--- src/rtl/rr_arb4.sv ---
// Four-way round-robin arbiter with a bounded hold time per grant.
// Every release leaves one idle cycle. The release also advances the priority pointer past the owner.
module rr_arb4 #(
  parameter int MAX_HOLD = 8
) (
  input  logic       clk,
  input  logic       rst_n,
  input  logic [3:0] req,
  input  logic       done,
  output logic [3:0] gnt,
  output logic       gnt_valid,
  output logic [1:0] gnt_idx,
  output logic       timeout
);

  typedef enum logic {
    IDLE  = 1'b0,
    GRANT = 1'b1
  } state_t;

  state_t      state_q, state_d;
  logic [1:0]  ptr_q, ptr_d;
  logic [7:0]  hold_cnt_q, hold_cnt_d;
  logic [3:0]  gnt_q, gnt_d;
  logic [1:0]  gnt_idx_q, gnt_idx_d;
  logic        gnt_valid_q, gnt_valid_d;
  logic        timeout_q, timeout_d;

  logic [1:0]  winner;
  logic [1:0]  cand;
  logic        owner_req;
  logic        at_limit;

  // Scan from the farthest offset back to ptr so the nearest requester wins.
  always_comb begin
    winner = ptr_q;
    cand   = ptr_q;
    for (int i = 3; i >= 0; i--) begin
      cand = ptr_q + 2'(i);
      if (req[cand]) begin
        winner = cand;
      end
    end
  end

  assign owner_req = req[gnt_idx_q];
  assign at_limit  = (hold_cnt_q == 8'(MAX_HOLD - 1));

  always_comb begin
    state_d     = state_q;
    ptr_d       = ptr_q;
    hold_cnt_d  = hold_cnt_q;
    gnt_d       = gnt_q;
    gnt_idx_d   = gnt_idx_q;
    gnt_valid_d = gnt_valid_q;
    timeout_d   = 1'b0;

    case (state_q)
      IDLE: begin
        if (|req) begin
          gnt_d       = 4'b0001 << winner;
          gnt_idx_d   = winner;
          gnt_valid_d = 1'b1;
          hold_cnt_d  = 8'd0;
          state_d     = GRANT;
        end else begin
          gnt_d       = 4'b0000;
          gnt_idx_d   = 2'd0;
          gnt_valid_d = 1'b0;
        end
      end

      GRANT: begin
        if (done || !owner_req || at_limit) begin
          gnt_d       = 4'b0000;
          gnt_idx_d   = 2'd0;
          gnt_valid_d = 1'b0;
          ptr_d       = gnt_idx_q + 2'd1;
          state_d     = IDLE;
          // Flag only releases forced by the hold limit alone.
          timeout_d   = at_limit && !done && owner_req;
        end else begin
          hold_cnt_d  = hold_cnt_q + 8'd1;
        end
      end

      default: begin
        state_d = IDLE;
      end
    endcase
  end

  always_ff @(posedge clk or negedge rst_n) begin
    if (!rst_n) begin
      state_q     <= IDLE;
      ptr_q       <= 2'd0;
      hold_cnt_q  <= 8'd0;
      gnt_q       <= 4'b0000;
      gnt_idx_q   <= 2'd0;
      gnt_valid_q <= 1'b0;
      timeout_q   <= 1'b0;
    end else begin
      state_q     <= state_d;
      ptr_q       <= ptr_d;
      hold_cnt_q  <= hold_cnt_d;
      gnt_q       <= gnt_d;
      gnt_idx_q   <= gnt_idx_d;
      gnt_valid_q <= gnt_valid_d;
      timeout_q   <= timeout_d;
    end
  end

  assign gnt       = gnt_q;
  assign gnt_valid = gnt_valid_q;
  assign gnt_idx   = gnt_idx_q;
  assign timeout   = timeout_q;

endmodule

--- config.mk ---
export PLATFORM = asap7
export DESIGN_NAME = rr_arb4
export DESIGN_NICKNAME = d
export VERILOG_FILES = /design/src/rtl/rr_arb4.sv
export SDC_FILE = /design/constraint.sdc
export NUM_CORES = 1
export LEC_CHECK = 0
export BUFFER_PORTS_ARGS = -buffer_cell BUFx2_ASAP7_75t_R
export CORE_ASPECT_RATIO = 1.1
export CORE_MARGIN = 1.5
export CORE_UTILIZATION = 30
export CORNER = BC
export DETAILED_ROUTE_END_ITERATION = 12
export HOLD_SLACK_MARGIN = 2.0
export PLACE_DENSITY = 0.54
export RECOVER_POWER = 100
export SYNTH_ARGS = -nofsm -noshare
export SYNTH_HDL_FRONTEND = slang
export SYNTH_SLANG_ARGS = --single-unit
--- constraint.sdc ---
# times in ps, capacitances in fF
create_clock -name clk -period 392 [get_ports clk]
set_input_delay 78.4 -clock clk [delete_from_list [all_inputs] [get_ports clk]]
set_output_delay 78.4 -clock clk [all_outputs]
set_load 2 [all_outputs]
==> out/qor.txt, run 1 <==
LOGIC SYNTHESIS
--------------------------------------------------------------------------------------
Number of warnings printed during yosys synthesis                                    1
Area of the mapped netlist                                                   17.1 um^2
Count of state elements after synthesis                                             19
Gate count of the mapped netlist                                                   117
Register area share after synthesis                                              0.420
Number of distinct library cells after synthesis                                    35
Fraction of post-synthesis cell area in the top cell type by area                0.420
Avg Inst Size Synth                                                         0.147 um^2
Largest area contributor in the netlist                                   DFFASRHQNx1_ASAP7_75t_R
Top cells by area, synth                                                  DFFASRHQNx1_ASAP7_75t_R 42%, AO21x1_ASAP7_75t_R 4.1%, AOI21x1_ASAP7_75t_R 4.1%

CLOCKING
--------------------------------------------------------------------------------------
Clock latency at the later pin of the worst-skew pair                            34 ps
Clock slew at reported path FFs                                                  23 ps
Max clock buf depth                                                                  2
H-Tree Level Count                                                                   1
Number of sinks driven by the clock tree                                            19
Number of clock buffers inserted by TritonCTS                                        3
Hold_buf cts                                                                         0
CTS tree                                                                          done
Root buffer cell                                                          BUFx2_ASAP7_75t_R
Number of gates resized after CTS                                                    0
Number of buffers inserted to repair setup after CTS                                 0

DIE
--------------------------------------------------------------------------------------
IO Pins                                                                             15
Die Ht                                                                         10.9 um
Standard cell core area                                                      54.3 um^2
Initial Utilization                                                              0.316
Number of standard-cell rows in the floorplan                                       28
Area of the die                                                               112 um^2
Horiz. Die Dim                                                                 10.2 um

SETUP PATH
--------------------------------------------------------------------------------------
Worst EP required                                                               412 ps
Biggest cell delay along the critical path                                       45 ps
Kind of cell adding the most delay to the critical path                   compound AO/OA/AOI/OAI gates
Highest net fanout along the worst path                                             13
Critical path class                                                       input port to flip-flop
Category of the worst setup path capture point                               flip-flop
Worst setup SP type                                                         input port
Instance count on the critical path                                                  6
WP buf/inv                                                                           1
Reg-to-Reg Start                                                          gnt_idx[0]$_DFFE_PN0P_
Library cell contributing the largest single delay on the critical path   AO22x1_ASAP7_75t_R
Worst path cell trace                                                     BUFx2 -> AND2x4 -> AO21x2 -> AO22x1 -> NAND2x1 -> OA211x2
Length in cells of the worst reg-to-reg path                                         5
Source of the critical timing path                                              req[2]
CP Data Arrival Time                                                            249 ps

PLACE
--------------------------------------------------------------------------------------
Detailed Place HPWL                                                             255 um
Final weighted congestion in routability-driven placement                        0.488
IO buf count                                                                        14

STA
--------------------------------------------------------------------------------------
Clk_skew                                                                       2.94 ps
Final Max Tran Viols                                                                 0
Aggregate negative setup slack                                                    0 ps
Peak Freq                                                                     4370 MHz
Setup repair after global routing missed its margin                                 no
Period utilisation layout                                                        0.584
Final worst path period need                                                    229 ps
Worst-case headroom to the max-slew limit                                        0.763
Setup Viol. Count Final                                                              0
Transition time of the tightest slew-check pin                                 75.7 ps
Number of hold violations in the final report                                        0

ROUTING
--------------------------------------------------------------------------------------
Count of TritonRoute iterations in the first routing pass                            3
DRC errors left                                                                      0
Number of nets still failing antenna checks after routing                            0
Wirelength per Cell                                                            1.63 um
Final routed wirelength across all metal layers                                 330 um
Number of vias per cell                                                           6.07
Initial detailed-routing violation count                                            35
Vias post-DR                                                                     1,232

WORST HOLD PATH
--------------------------------------------------------------------------------------
Source of the worst hold timing path                                      gnt[0]$_DFFE_PN0P_
Tightest Hold Check Type                                                  flip-flop to flip-flop
Number of cells on the worst hold path                                               1

POWER
--------------------------------------------------------------------------------------
Combinational share of power                                                     0.492
Net Switching                                                                   129 uW
PD cells                                                                  14,100 mW/mm^2
Maximum vdd drop                                                               2.17 mV
Part of the total power dissipated in the clock network                          0.127
Switching fraction of total power                                                0.455
Reg power frac                                                                   0.381
Leakage                                                                     0.00826 uW
Internal power                                                                  155 uW

GLOBAL ROUTING
--------------------------------------------------------------------------------------
Total routing resource utilization after global routing                         0.0367
Via count of the first global-routing pass                                       1,117
GR Overflow Total                                                                    0
Largest net degree at the start of global routing                                   20
Wire length of the first global-routing pass                                    528 um

FINAL LAYOUT
--------------------------------------------------------------------------------------
Layout Nets                                                                        155
Utilization after layout                                                         0.370
Diode count                                                                          0
Share of layout cells above drive strength 1                                     0.265
Commonest cells after routing, fill and taps aside                        19 x DFFASRHQNx1_ASAP7_75t_R, 19 x TIEHIx1_ASAP7_75t_R, 18 x BUFx2_ASAP7_75t_R
Area growth from synthesis to final layout                                       17.1%

STATUS
--------------------------------------------------------------------------------------
Outcome                                                                   complete, no violations

JOB
--------------------------------------------------------------------------------------
MaxCap Viol Count                                                                    0

worst register-to-register path: cells and delay by family (launching register included):
kind                   cells  stage delay [ps]
flip-flops                 1               55
buffers and inverters      1               20
AO/OA/AOI/OAI              3               98
AND/OR/NAND/NOR            1               41
through the flow:
stage	hold slack (ps)	total power [uW]	setup slack, ps	cell area (um^2)	std cells
after CTS	39.0	290	183	20.2	203
after detailed placement	38.6	255	158	19.9	199
after global routing	39.7	295	159	20.1	203
after floorplan	36.9	235	180	17.9	135
after global placement	38.5	253	161	19.9	199
final	38.9	284	163	20.1	203
Yosys cell counts (all sizes together):
| master | instances |
|---|---|
| DFFASRHQN | 19 |
| INV | 17 |
| AO21 | 9 |
| NOR2 | 8 |
| AOI21 | 6 |
| BUF | 6 |
| OA211 | 6 |
| OR3 | 6 |
| AND3 | 5 |
| AND2 | 4 |
| AO32 | 4 |
| OAI21 | 4 |
| AO221 | 3 |
| AOI211 | 3 |
| OR4 | 3 |
| AND4 | 2 |
| AO31 | 2 |
| NAND2 | 2 |
| OA21 | 2 |
| AO22 | 1 |
| AOI22 | 1 |
| NAND3 | 1 |
| OR2 | 1 |
| TIEHI | 1 |
| XNOR2 | 1 |
state kept, by name, indices dropped and copies added, names as in the netlist:
name	cells
gnt	4
state_q	1
gnt_valid	1
hold_cnt_q	8
timeout	1
gnt_idx	2
ptr_q	2
per-layer routing:
| metal | track usage | up-vias | wire length (um) |
|---|---|---|---|
| M3 | 0.0724 | 62 | 170 |
| M2 | 0.0832 | 704 | 126 |
| M4 | 0.0123 | 9 | 28 |
| M6 | 0 | 0 | 0 |
| M1 | - | 457 | - |
| M5 | 0.0106 | 0 | 5 |
| M7 | 0 | - | 0 |
final timing paths:
check / slack (ps) / to
setup / recovery: 163 / hold_cnt_q[2]$_DFFE_PN0P_
hold / removal: 39 / gnt[0]$_DFFE_PN0P_
setup reg to reg: 167 / hold_cnt_q[4]$_DFFE_PN0P_
hold reg to reg: 39 / gnt[0]$_DFFE_PN0P_
max in group asynchronous: 329 / ptr_q[1]$_DFFE_PN0P_
min in group asynchronous: 50 / hold_cnt_q[3]$_DFFE_PN0P_
power by group through the flow:
stage	logic, uW	clock network, uW	registers, uW
floorplan	136	0	98.9
global placement	143	0	110
detailed placement	145	0	110
CTS	145	37.2	108
global route	147	39.1	109
finish	140	36.1	108
kinds of logic after synthesis:
group	Yosys count	share of synthesized area
AOI/OAI and AO/OA	41	0.295
and+or+nand+nor	32	0.190
buffers and inverters	23	0.0825
DFF	19	0.420
xor gates and xnor gates	1	0.00935
other	1	0.00255
cell type report:
type / instances / area [um^2]
tie cells: 19 / 0.831
fillers: 283 / 34.2
multi-input cells: 74 / 8.35
well taps: 56 / 1.63
flip-flops and latches: 19 / 7.20
clock buffers: 4 / 0.292
inverters: 17 / 0.744
repair buffers: 14 / 1.02
Power figures use the tool's default switching activity.
==> inputs of run 2 (changes only) <==
- ABC_AREA: default -> 1
- clock period: 392 -> 220 ps (I/O delays scaled with it)
==> run 2 against run 1 <==
Effect of this change:
- register-to-register slack got worse by 160 ps
- synthesized cell count rose by 38%
- wire length rose by 2.4%
==> out/qor.txt, run 2 <==
ROUTING
--------------------------------------------------------------------------------
Count of TritonRoute iterations in the first routing pass                      4   +1
Vias post-DR                                                               1,333   +8.2%
Initial detailed-routing violation count                                      29   -17%
Total M3 wirelength after detailed routing                                165 um   -2.9%
Wire length on M4                                                          15 um   -46%
Final routed wirelength across all metal layers                           338 um   +2.4%
Wirelength per Cell                                                      1.28 um   -22%
Wl on M2                                                                  148 um   +17%
DRC errors left                                                                0   unchanged
Number of nets still failing antenna checks after routing                      0   unchanged
Number of vias per cell                                                     5.03   -17%

STA
--------------------------------------------------------------------------------
Clk_skew                                                                 3.26 ps   +0.315 ps
Number of hold violations in the final report                                  0   unchanged
Post-route setup slack                                                   11.0 ps   -152 ps
Setup repair after global routing missed its margin                           no
Final Max Tran Viols                                                           0   unchanged
Setup Viol. Count Final                                                        0   unchanged
Period utilisation layout                                                  0.950
Peak Freq                                                               4780 MHz
Worst-case headroom to the max-slew limit                                  0.800   +0.0364
Aggregate negative setup slack                                              0 ps   unchanged
Final worst path period need                                              209 ps
Transition time of the tightest slew-check pin                           64.1 ps   -11.6 ps

CLOCKING
--------------------------------------------------------------------------------
Hold_buf cts                                                                   0   unchanged
Number of gates resized after CTS                                              0   unchanged
Clock latency at the later pin of the worst-skew pair                      34 ps   about the same
Number of sinks driven by the clock tree                                      19   unchanged
Root buffer cell                                                    BUFx2_ASAP7_75t_R
Clock slew at reported path FFs                                            25 ps   about the same
CTS tree                                                                    done
Number of clock buffers inserted by TritonCTS                                  3   unchanged
Number of buffers inserted to repair setup after CTS                           0   unchanged
Max clock buf depth                                                            2   unchanged
H-Tree Level Count                                                             1   unchanged

LOGIC SYNTHESIS
--------------------------------------------------------------------------------
Number of distinct library cells after synthesis                              24   -31%
Largest area contributor in the netlist                             DFFASRHQNx1_ASAP7_75t_R
Flip-flop cell with the highest count after synthesis               DFFASRHQNx1_ASAP7_75t_R
Most frequently used cell type in the post-synthesis netlist        NAND2x1_ASAP7_75t_R
Fraction of post-synthesis cell area in the top cell type by area          0.348   -0.0722
Top cells by area, synth                                            DFFASRHQNx1_ASAP7_75t_R 35%, NAND2x1_ASAP7_75t_R 15%, OAI21x1_ASAP7_75t_R 9.0%
Area of the mapped netlist                                             20.7 um^2   +21%
Register area share after synthesis                                        0.348   -0.0722
Avg Inst Size Synth                                                   0.128 um^2   -13%
Post-synth top cells                                                35 x NAND2x1_ASAP7_75t_R, 24 x INVx1_ASAP7_75t_R, 19 x DFFASRHQNx1_ASAP7_75t_R
Count of state elements after synthesis                                       19   unchanged
Share of synthesized registers carrying an async set or reset               1.00   unchanged
Gate count of the mapped netlist                                             162   +38%
Number of warnings printed during yosys synthesis                              1   unchanged

GLOBAL ROUTING
--------------------------------------------------------------------------------
Routing layer with the top usage in global route                              M2
Global routing usage on M2                                                0.0800   -0.00321
Wire length of the first global-routing pass                              605 um   +15%
Largest net degree at the start of global routing                             20   unchanged
Via count of the first global-routing pass                                 1,325   +19%
GR Overflow Total                                                              0   unchanged
Fraction of M4 tracks used by global routing                             0.00988   -0.00241
M3 usage                                                                  0.0732   +0.000783
Total routing resource utilization after global routing                   0.0355   -0.00125

SETUP PATH
--------------------------------------------------------------------------------
Worst setup SP type                                                    flip-flop
Category of the worst setup path capture point                         flip-flop
Critical path class                                                 flip-flop to flip-flop
Length in cells of the worst reg-to-reg path                                   9   +4
CP Data Arrival Time                                                      230 ps   -19 ps
Worst EP required                                                         241 ps   -171 ps
Reg-to-Reg Start                                                    gnt_idx[1]$_DFFE_PN0P_
Critical register-to-register path endpoint                         hold_cnt_q[2]$_DFFE_PN0P_
Highest net fanout along the worst path                                        6   -7
Register-to-Register Setup Slack                                           11 ps   -156 ps

POWER
--------------------------------------------------------------------------------
Internal power                                                            393 uW   +150%
Switching fraction of total power                                          0.504   +0.0494
Combinational share of power                                               0.672   +0.180
Maximum vdd drop                                                         4.70 mV   +120%
Part of the total power dissipated in the clock network                    0.082   -0.045
Reg power frac                                                             0.247   -0.134
Net Switching                                                             399 uW   +210%
PD cells                                                            32,100 mW/mm^2   +130%
Leakage                                                                0.0124 uW   +51%

FINAL LAYOUT
--------------------------------------------------------------------------------
Layout Nets                                                                  211   +36%
Max reg flops                                                                  8   unchanged
Share of layout cells above drive strength 1                               0.261   -0.00422
Area taken by multi-input logic gates                                  11.6 um^2   +39%
Fill cell count                                                              354   +25%
Area growth from synthesis to final layout                                 19.3%
Diode count                                                                    0   unchanged
Register name with the most flops                                     hold_cnt_q
Sequential Area                                                        7.20 um^2   unchanged
Utilization after layout                                                   0.374   +0.00452
Leading cell type in the layout, fill and taps excluded             NAND2x1_ASAP7_75t_R
Commonest cells after routing, fill and taps aside                  35 x NAND2x1_ASAP7_75t_R, 27 x INVx1_ASAP7_75t_R, 21 x BUFx2_ASAP7_75t_R

PLACE
--------------------------------------------------------------------------------
Final weighted congestion in routability-driven placement                  0.518   +6.1%
Worst slack, placed                                                      17.4 ps   -140 ps
Detailed Place HPWL                                                       279 um   +9.2%
IO buf count                                                                  14   unchanged

DIE
--------------------------------------------------------------------------------
IO Pins                                                                       15   unchanged
Initial Utilization                                                        0.314   -0.00204
Horiz. Die Dim                                                           10.9 um   +7.0%
Number of standard-cell rows in the floorplan                                 31   +11%
Die Ht                                                                   11.7 um   +7.2%
Standard cell core area                                                66.0 um^2   +22%
Area of the die                                                         128 um^2   +15%

STATUS
--------------------------------------------------------------------------------
Outcome                                                             complete, no violations

JOB
--------------------------------------------------------------------------------
MaxCap Viol Count                                                              0   unchanged

WORST HOLD PATH
--------------------------------------------------------------------------------
Tightest Hold Check Type                                            input port to async pin

[run 2: cell count changes in the layout (fill, tap and decap cells not counted), moves of 6 or more]
cell	delta
NOR2x1_ASAP7_75t_R	+8
INVx1_ASAP7_75t_R	+10
NAND2x1_ASAP7_75t_R	+33
OAI21x1_ASAP7_75t_R	+12
OA211x2_ASAP7_75t_R	-6
OR3x1_ASAP7_75t_R	-6
[run 2: layout make-up]
| cell class | instances | area share |
|---|---|---|
| flip-flops and latches | 19 | 0.292 |
| clock buffers | 4 | 0.0118 |
| multi-input cells | 110 | 0.469 |
| repair buffers | 22 | 0.0679 |
| well taps | 62 | 0.0732 |
| tie cells | 19 | 0.0336 |
| inverters | 29 | 0.0531 |
[run 2: worst max-delay path by stage]
stage                         startpoint                         to  slack, ps  cells past startpoint
3_5_place_dp        ptr_q[0]$_DFFE_PN0P_         gnt[1]$_DFFE_PN0P_         17                      7
5_1_grt             ptr_q[0]$_DFFE_PN0P_         gnt[1]$_DFFE_PN0P_          1                      8
4_1_cts             ptr_q[0]$_DFFE_PN0P_         gnt[1]$_DFFE_PN0P_         13                      8
2_1_floorplan  hold_cnt_q[1]$_DFFE_PN0P_  hold_cnt_q[6]$_DFFE_PN0P_         17                     10
3_3_place_gp        ptr_q[0]$_DFFE_PN0P_         gnt[1]$_DFFE_PN0P_         16                      8
6_report          gnt_idx[1]$_DFFE_PN0P_  hold_cnt_q[2]$_DFFE_PN0P_         11                      9
[run 2: cells by family after synthesis]
family,Yosys count,synth area share
flops,19,0.348
other cells,1,0.00211
xor+xnor,5,0.0387
simple gates,69,0.327
compound gates,36,0.193
buf+inv,32,0.0908
[run 2: metrics by stage]
step / area, um^2 / power (uW) / std cells / hold WS (ps)
finish: 24.7 / 793 / 265 / 14.7
global route: 24.7 / 834 / 265 / 14.7
CTS: 24.8 / 810 / 265 / 15.4
detailed placement: 24.5 / 744 / 261 / 43.2
global placement: 24.5 / 745 / 261 / 42.9
floorplan: 21.5 / 683 / 180 / 27.1
[run 2: power by group through the flow]
stage / Sequential, uW / Clock (uW) / Combinational, uW
after floorplan: 192 / 0 / 490
after global placement: 201 / 0 / 544
after detailed placement: 201 / 0 / 543
after CTS: 198 / 67.1 / 546
after global routing: 199 / 70.6 / 564
final: 196 / 64.7 / 532
[run 2: per-layer routing]
metal / part of all wire / up-vias
M7: 0 / -
M6: 0 / 0
M5: 0.024 / 0
M4: 0.044 / 13
M3: 0.49 / 30
M2: 0.44 / 729
M1: - / 561
[run 2: critical path, cell delays in order (launching register included)]
cell	delay (ps)
DFFASRHQNx1_ASAP7_75t_R	57
INVx1_ASAP7_75t_R	20
NAND2x1_ASAP7_75t_R	17
NAND3x1_ASAP7_75t_R	9
AOI21x1_ASAP7_75t_R	16
NAND2x2_ASAP7_75t_R	10
OAI21x1_ASAP7_75t_R	21
BUFx2_ASAP7_75t_R	27
NAND2x1_ASAP7_75t_R	10
OAI21x1_ASAP7_75t_R	6
==> inputs of run 3 (changes only) <==
- ABC_AREA: 1 -> 0
==> run 3 against run 2 <==
Effect of this change:
- final area shrank 18%
- non-clock buffer count fell by 7
- wire length decreased by 4.1%
- global-route usage up 0.087 points
- critical path depth fell by 4
- hold slack improved by 0.36 ps
==> out/qor.txt, run 3 (synthesized netlist as in run 1, its figures left out) <==
SETUP PATH
--------------------------------------------------------------------------------------
Kind of cell adding the most delay to the critical path                   simple AND/OR/NAND/NOR gates
Biggest cell delay along the critical path                                       60 ps   +3 ps
CP Data Arrival Time                                                            228 ps   -2 ps
Worst path cell trace                                                     NOR2x1 -> AND4x1 -> NOR2x2 -> NAND2x2 -> OA211x2
Reg-to-Reg Start                                                          hold_cnt_q[0]$_DFFE_PN0P_
WP buf/inv                                                                           0   -2
Critical register-to-register path endpoint                               hold_cnt_q[4]$_DFFE_PN0P_
Worst setup SP type                                                          flip-flop
Source of the critical timing path                                        hold_cnt_q[0]$_DFFE_PN0P_
Critical path class                                                       flip-flop to flip-flop
Instance count on the critical path                                                  5   -4
Worst setup path endpoint                                                 hold_cnt_q[4]$_DFFE_PN0P_
Worst EP required                                                               242 ps   about the same
Length in cells of the worst reg-to-reg path                                         5   -4
Highest net fanout along the worst path                                              8   +2
Register-to-Register Setup Slack                                                 14 ps   +3 ps
Library cell contributing the largest single delay on the critical path   DFFASRHQNx1_ASAP7_75t_R
Category of the worst setup path capture point                               flip-flop

CLOCKING
--------------------------------------------------------------------------------------
Clock slew at reported path FFs                                                  24 ps   about the same
Number of clock buffers inserted by TritonCTS                                        3   unchanged
Root buffer cell                                                          BUFx2_ASAP7_75t_R
H-Tree Level Count                                                                   1   unchanged
Clock latency at the later pin of the worst-skew pair                            34 ps   about the same
Number of sinks driven by the clock tree                                            19   unchanged
Number of buffers inserted to repair setup after CTS                                 0   unchanged
CTS tree                                                                          done
Number of gates resized after CTS                                                    0   unchanged
Hold_buf cts                                                                         0   unchanged
Max clock buf depth                                                                  2   unchanged

FINAL LAYOUT
--------------------------------------------------------------------------------------
Layout Cells excl Fill                                                             204   -23%
Register name with the most flops                                           hold_cnt_q
Commonest cells after routing, fill and taps aside                        19 x DFFASRHQNx1_ASAP7_75t_R, 19 x TIEHIx1_ASAP7_75t_R, 18 x BUFx2_ASAP7_75t_R
Utilization after layout                                                         0.372   -0.00183
Max reg flops                                                                        8   unchanged
Summed area of non-filler cells in the final layout                          20.2 um^2   -18%
Area growth from synthesis to final layout                                       17.9%
Diode count                                                                          0   unchanged
Share of layout cells above drive strength 1                                     0.277   +0.0159
Fill cell count                                                                    277   -22%
Layout Nets                                                                        156   -26%

PLACE
--------------------------------------------------------------------------------------
Detailed Place HPWL                                                             250 um   -10%
Area after DPL                                                               20.0 um^2   -18%
Placed Instances                                                                   200   -23%
IO buf count                                                                        14   unchanged
Final weighted congestion in routability-driven placement                        0.487   -6.0%

STA
--------------------------------------------------------------------------------------
Period utilisation layout                                                        0.936   -0.0142
Final Max Tran Viols                                                                 0   unchanged
Clk_skew                                                                       2.62 ps   -0.639 ps
Worst-case headroom to the max-slew limit                                        0.802   +0.00187
Final worst path period need                                                    206 ps   -3.13 ps
Number of hold violations in the final report                                        0   unchanged
Peak Freq                                                                     4860 MHz   +1.5%
Setup Viol. Count Final                                                              0   unchanged
Transition time of the tightest slew-check pin                                 63.5 ps   -0.600 ps
Aggregate negative setup slack                                                    0 ps   unchanged
Setup repair after global routing missed its margin                                 no

ROUTING
--------------------------------------------------------------------------------------
Initial detailed-routing violation count                                            56   +93%
Final routed wirelength across all metal layers                                 324 um   -4.1%
Number of nets still failing antenna checks after routing                            0   unchanged
Wl on M2                                                                        120 um   -19%
Total M3 wirelength after detailed routing                                      168 um   +1.8%
Wirelength per Cell                                                            1.59 um   +25%
Vias post-DR                                                                     1,241   -6.9%
Number of vias per cell                                                           6.08   +21%
Count of TritonRoute iterations in the first routing pass                            3   -1
DRC errors left                                                                      0   unchanged
Wire length on M4                                                                27 um   +80%

GLOBAL ROUTING
--------------------------------------------------------------------------------------
Wire length of the first global-routing pass                                    522 um   -14%
GR Overflow Total                                                                    0   unchanged
Largest net degree at the start of global routing                                   20   unchanged
Via count of the first global-routing pass                                       1,130   -15%
Total routing resource utilization after global routing                         0.0363   +0.000869

POWER
--------------------------------------------------------------------------------------
Maximum vdd drop                                                               3.99 mV   -15%
Leakage                                                                     0.00851 uW   -32%
PD cells                                                                  25,200 mW/mm^2   -21%

JOB
--------------------------------------------------------------------------------------
MaxCap Viol Count                                                                    0   unchanged

DIE
--------------------------------------------------------------------------------------
Initial Utilization                                                              0.316   +0.00204
Die Ht                                                                         10.9 um   -6.7%
Number of standard-cell rows in the floorplan                                       28   -9.7%
Horiz. Die Dim                                                                 10.2 um   -6.5%
IO Pins                                                                             15   unchanged
Standard cell core area                                                      54.3 um^2   -18%
Area of the die                                                               112 um^2   -13%

WORST HOLD PATH
--------------------------------------------------------------------------------------
Tightest Hold Check Type                                                  input port to async pin

STATUS
--------------------------------------------------------------------------------------
Outcome                                                                   complete, no violations

run 3: changes by cell type in the layout (fill, tap and decap cells not counted), sizes merged, moves of 4 or more:
| cell | delta |
|---|---|
| OA21 | -4 |
| INV | -12 |
| AOI21 | -4 |
| AO32 | +4 |
| NOR2 | -8 |
| OA211 | +6 |
| AND3 | +4 |
| OR3 | +6 |
| OAI21 | -12 |
| NAND2 | -38 |
| XOR2 | -5 |
| BUF | -7 |
| AO21 | +5 |
run 3: worst min path at each step:
stage	cells after the start	startpoint	to	slack, ps
detailed placement	1	gnt[2]$_DFFE_PN0P_	gnt[2]$_DFFE_PN0P_	39
finish	1	rst_n	gnt_valid$_DFFE_PN0P_	15
floorplan	0	rst_n	gnt[0]$_DFFE_PN0P_	27
global placement	1	gnt[2]$_DFFE_PN0P_	gnt[2]$_DFFE_PN0P_	39
global route	1	rst_n	gnt_valid$_DFFE_PN0P_	14
CTS	1	rst_n	gnt_valid$_DFFE_PN0P_	15
run 3: area by class of cell:
cell class              count  area (um^2)  area share
repair buffers             15         1.11      0.0548
flip-flops and latches     19         7.20       0.356
inverters                  17        0.744      0.0368
clock buffers               4        0.292      0.0144
tie cells                  19        0.831      0.0411
well taps                  56         1.63      0.0807
multi-input cells          74         8.41       0.416
run 3: per-stage QoR:
stage	total power (uW)	hold WS (ps)	setup WS [ps]
after floorplan	419	27.1	35.5
after global placement	450	38.5	22.9
after detailed placement	453	38.8	20.7
after CTS	517	14.8	21.8
after global routing	529	14.4	8.71
final	510	15.0	14.1
run 3: layer usage:
metal / part of all wire / up-vias / track usage
M7: 0 / - / 0
M6: 0 / 0 / 0
M5: 0.022 / 2 / 0.0128
M4: 0.083 / 11 / 0.0130
M3: 0.52 / 63 / 0.0697
M2: 0.37 / 706 / 0.0818
M1: - / 459 / -
run 3: power by group:
group	switching [uW]	total (uW)	internal [uW]
Clock	40.8	65.1	24.3
Sequential	44.6	192	148
Combinational	148	252	105
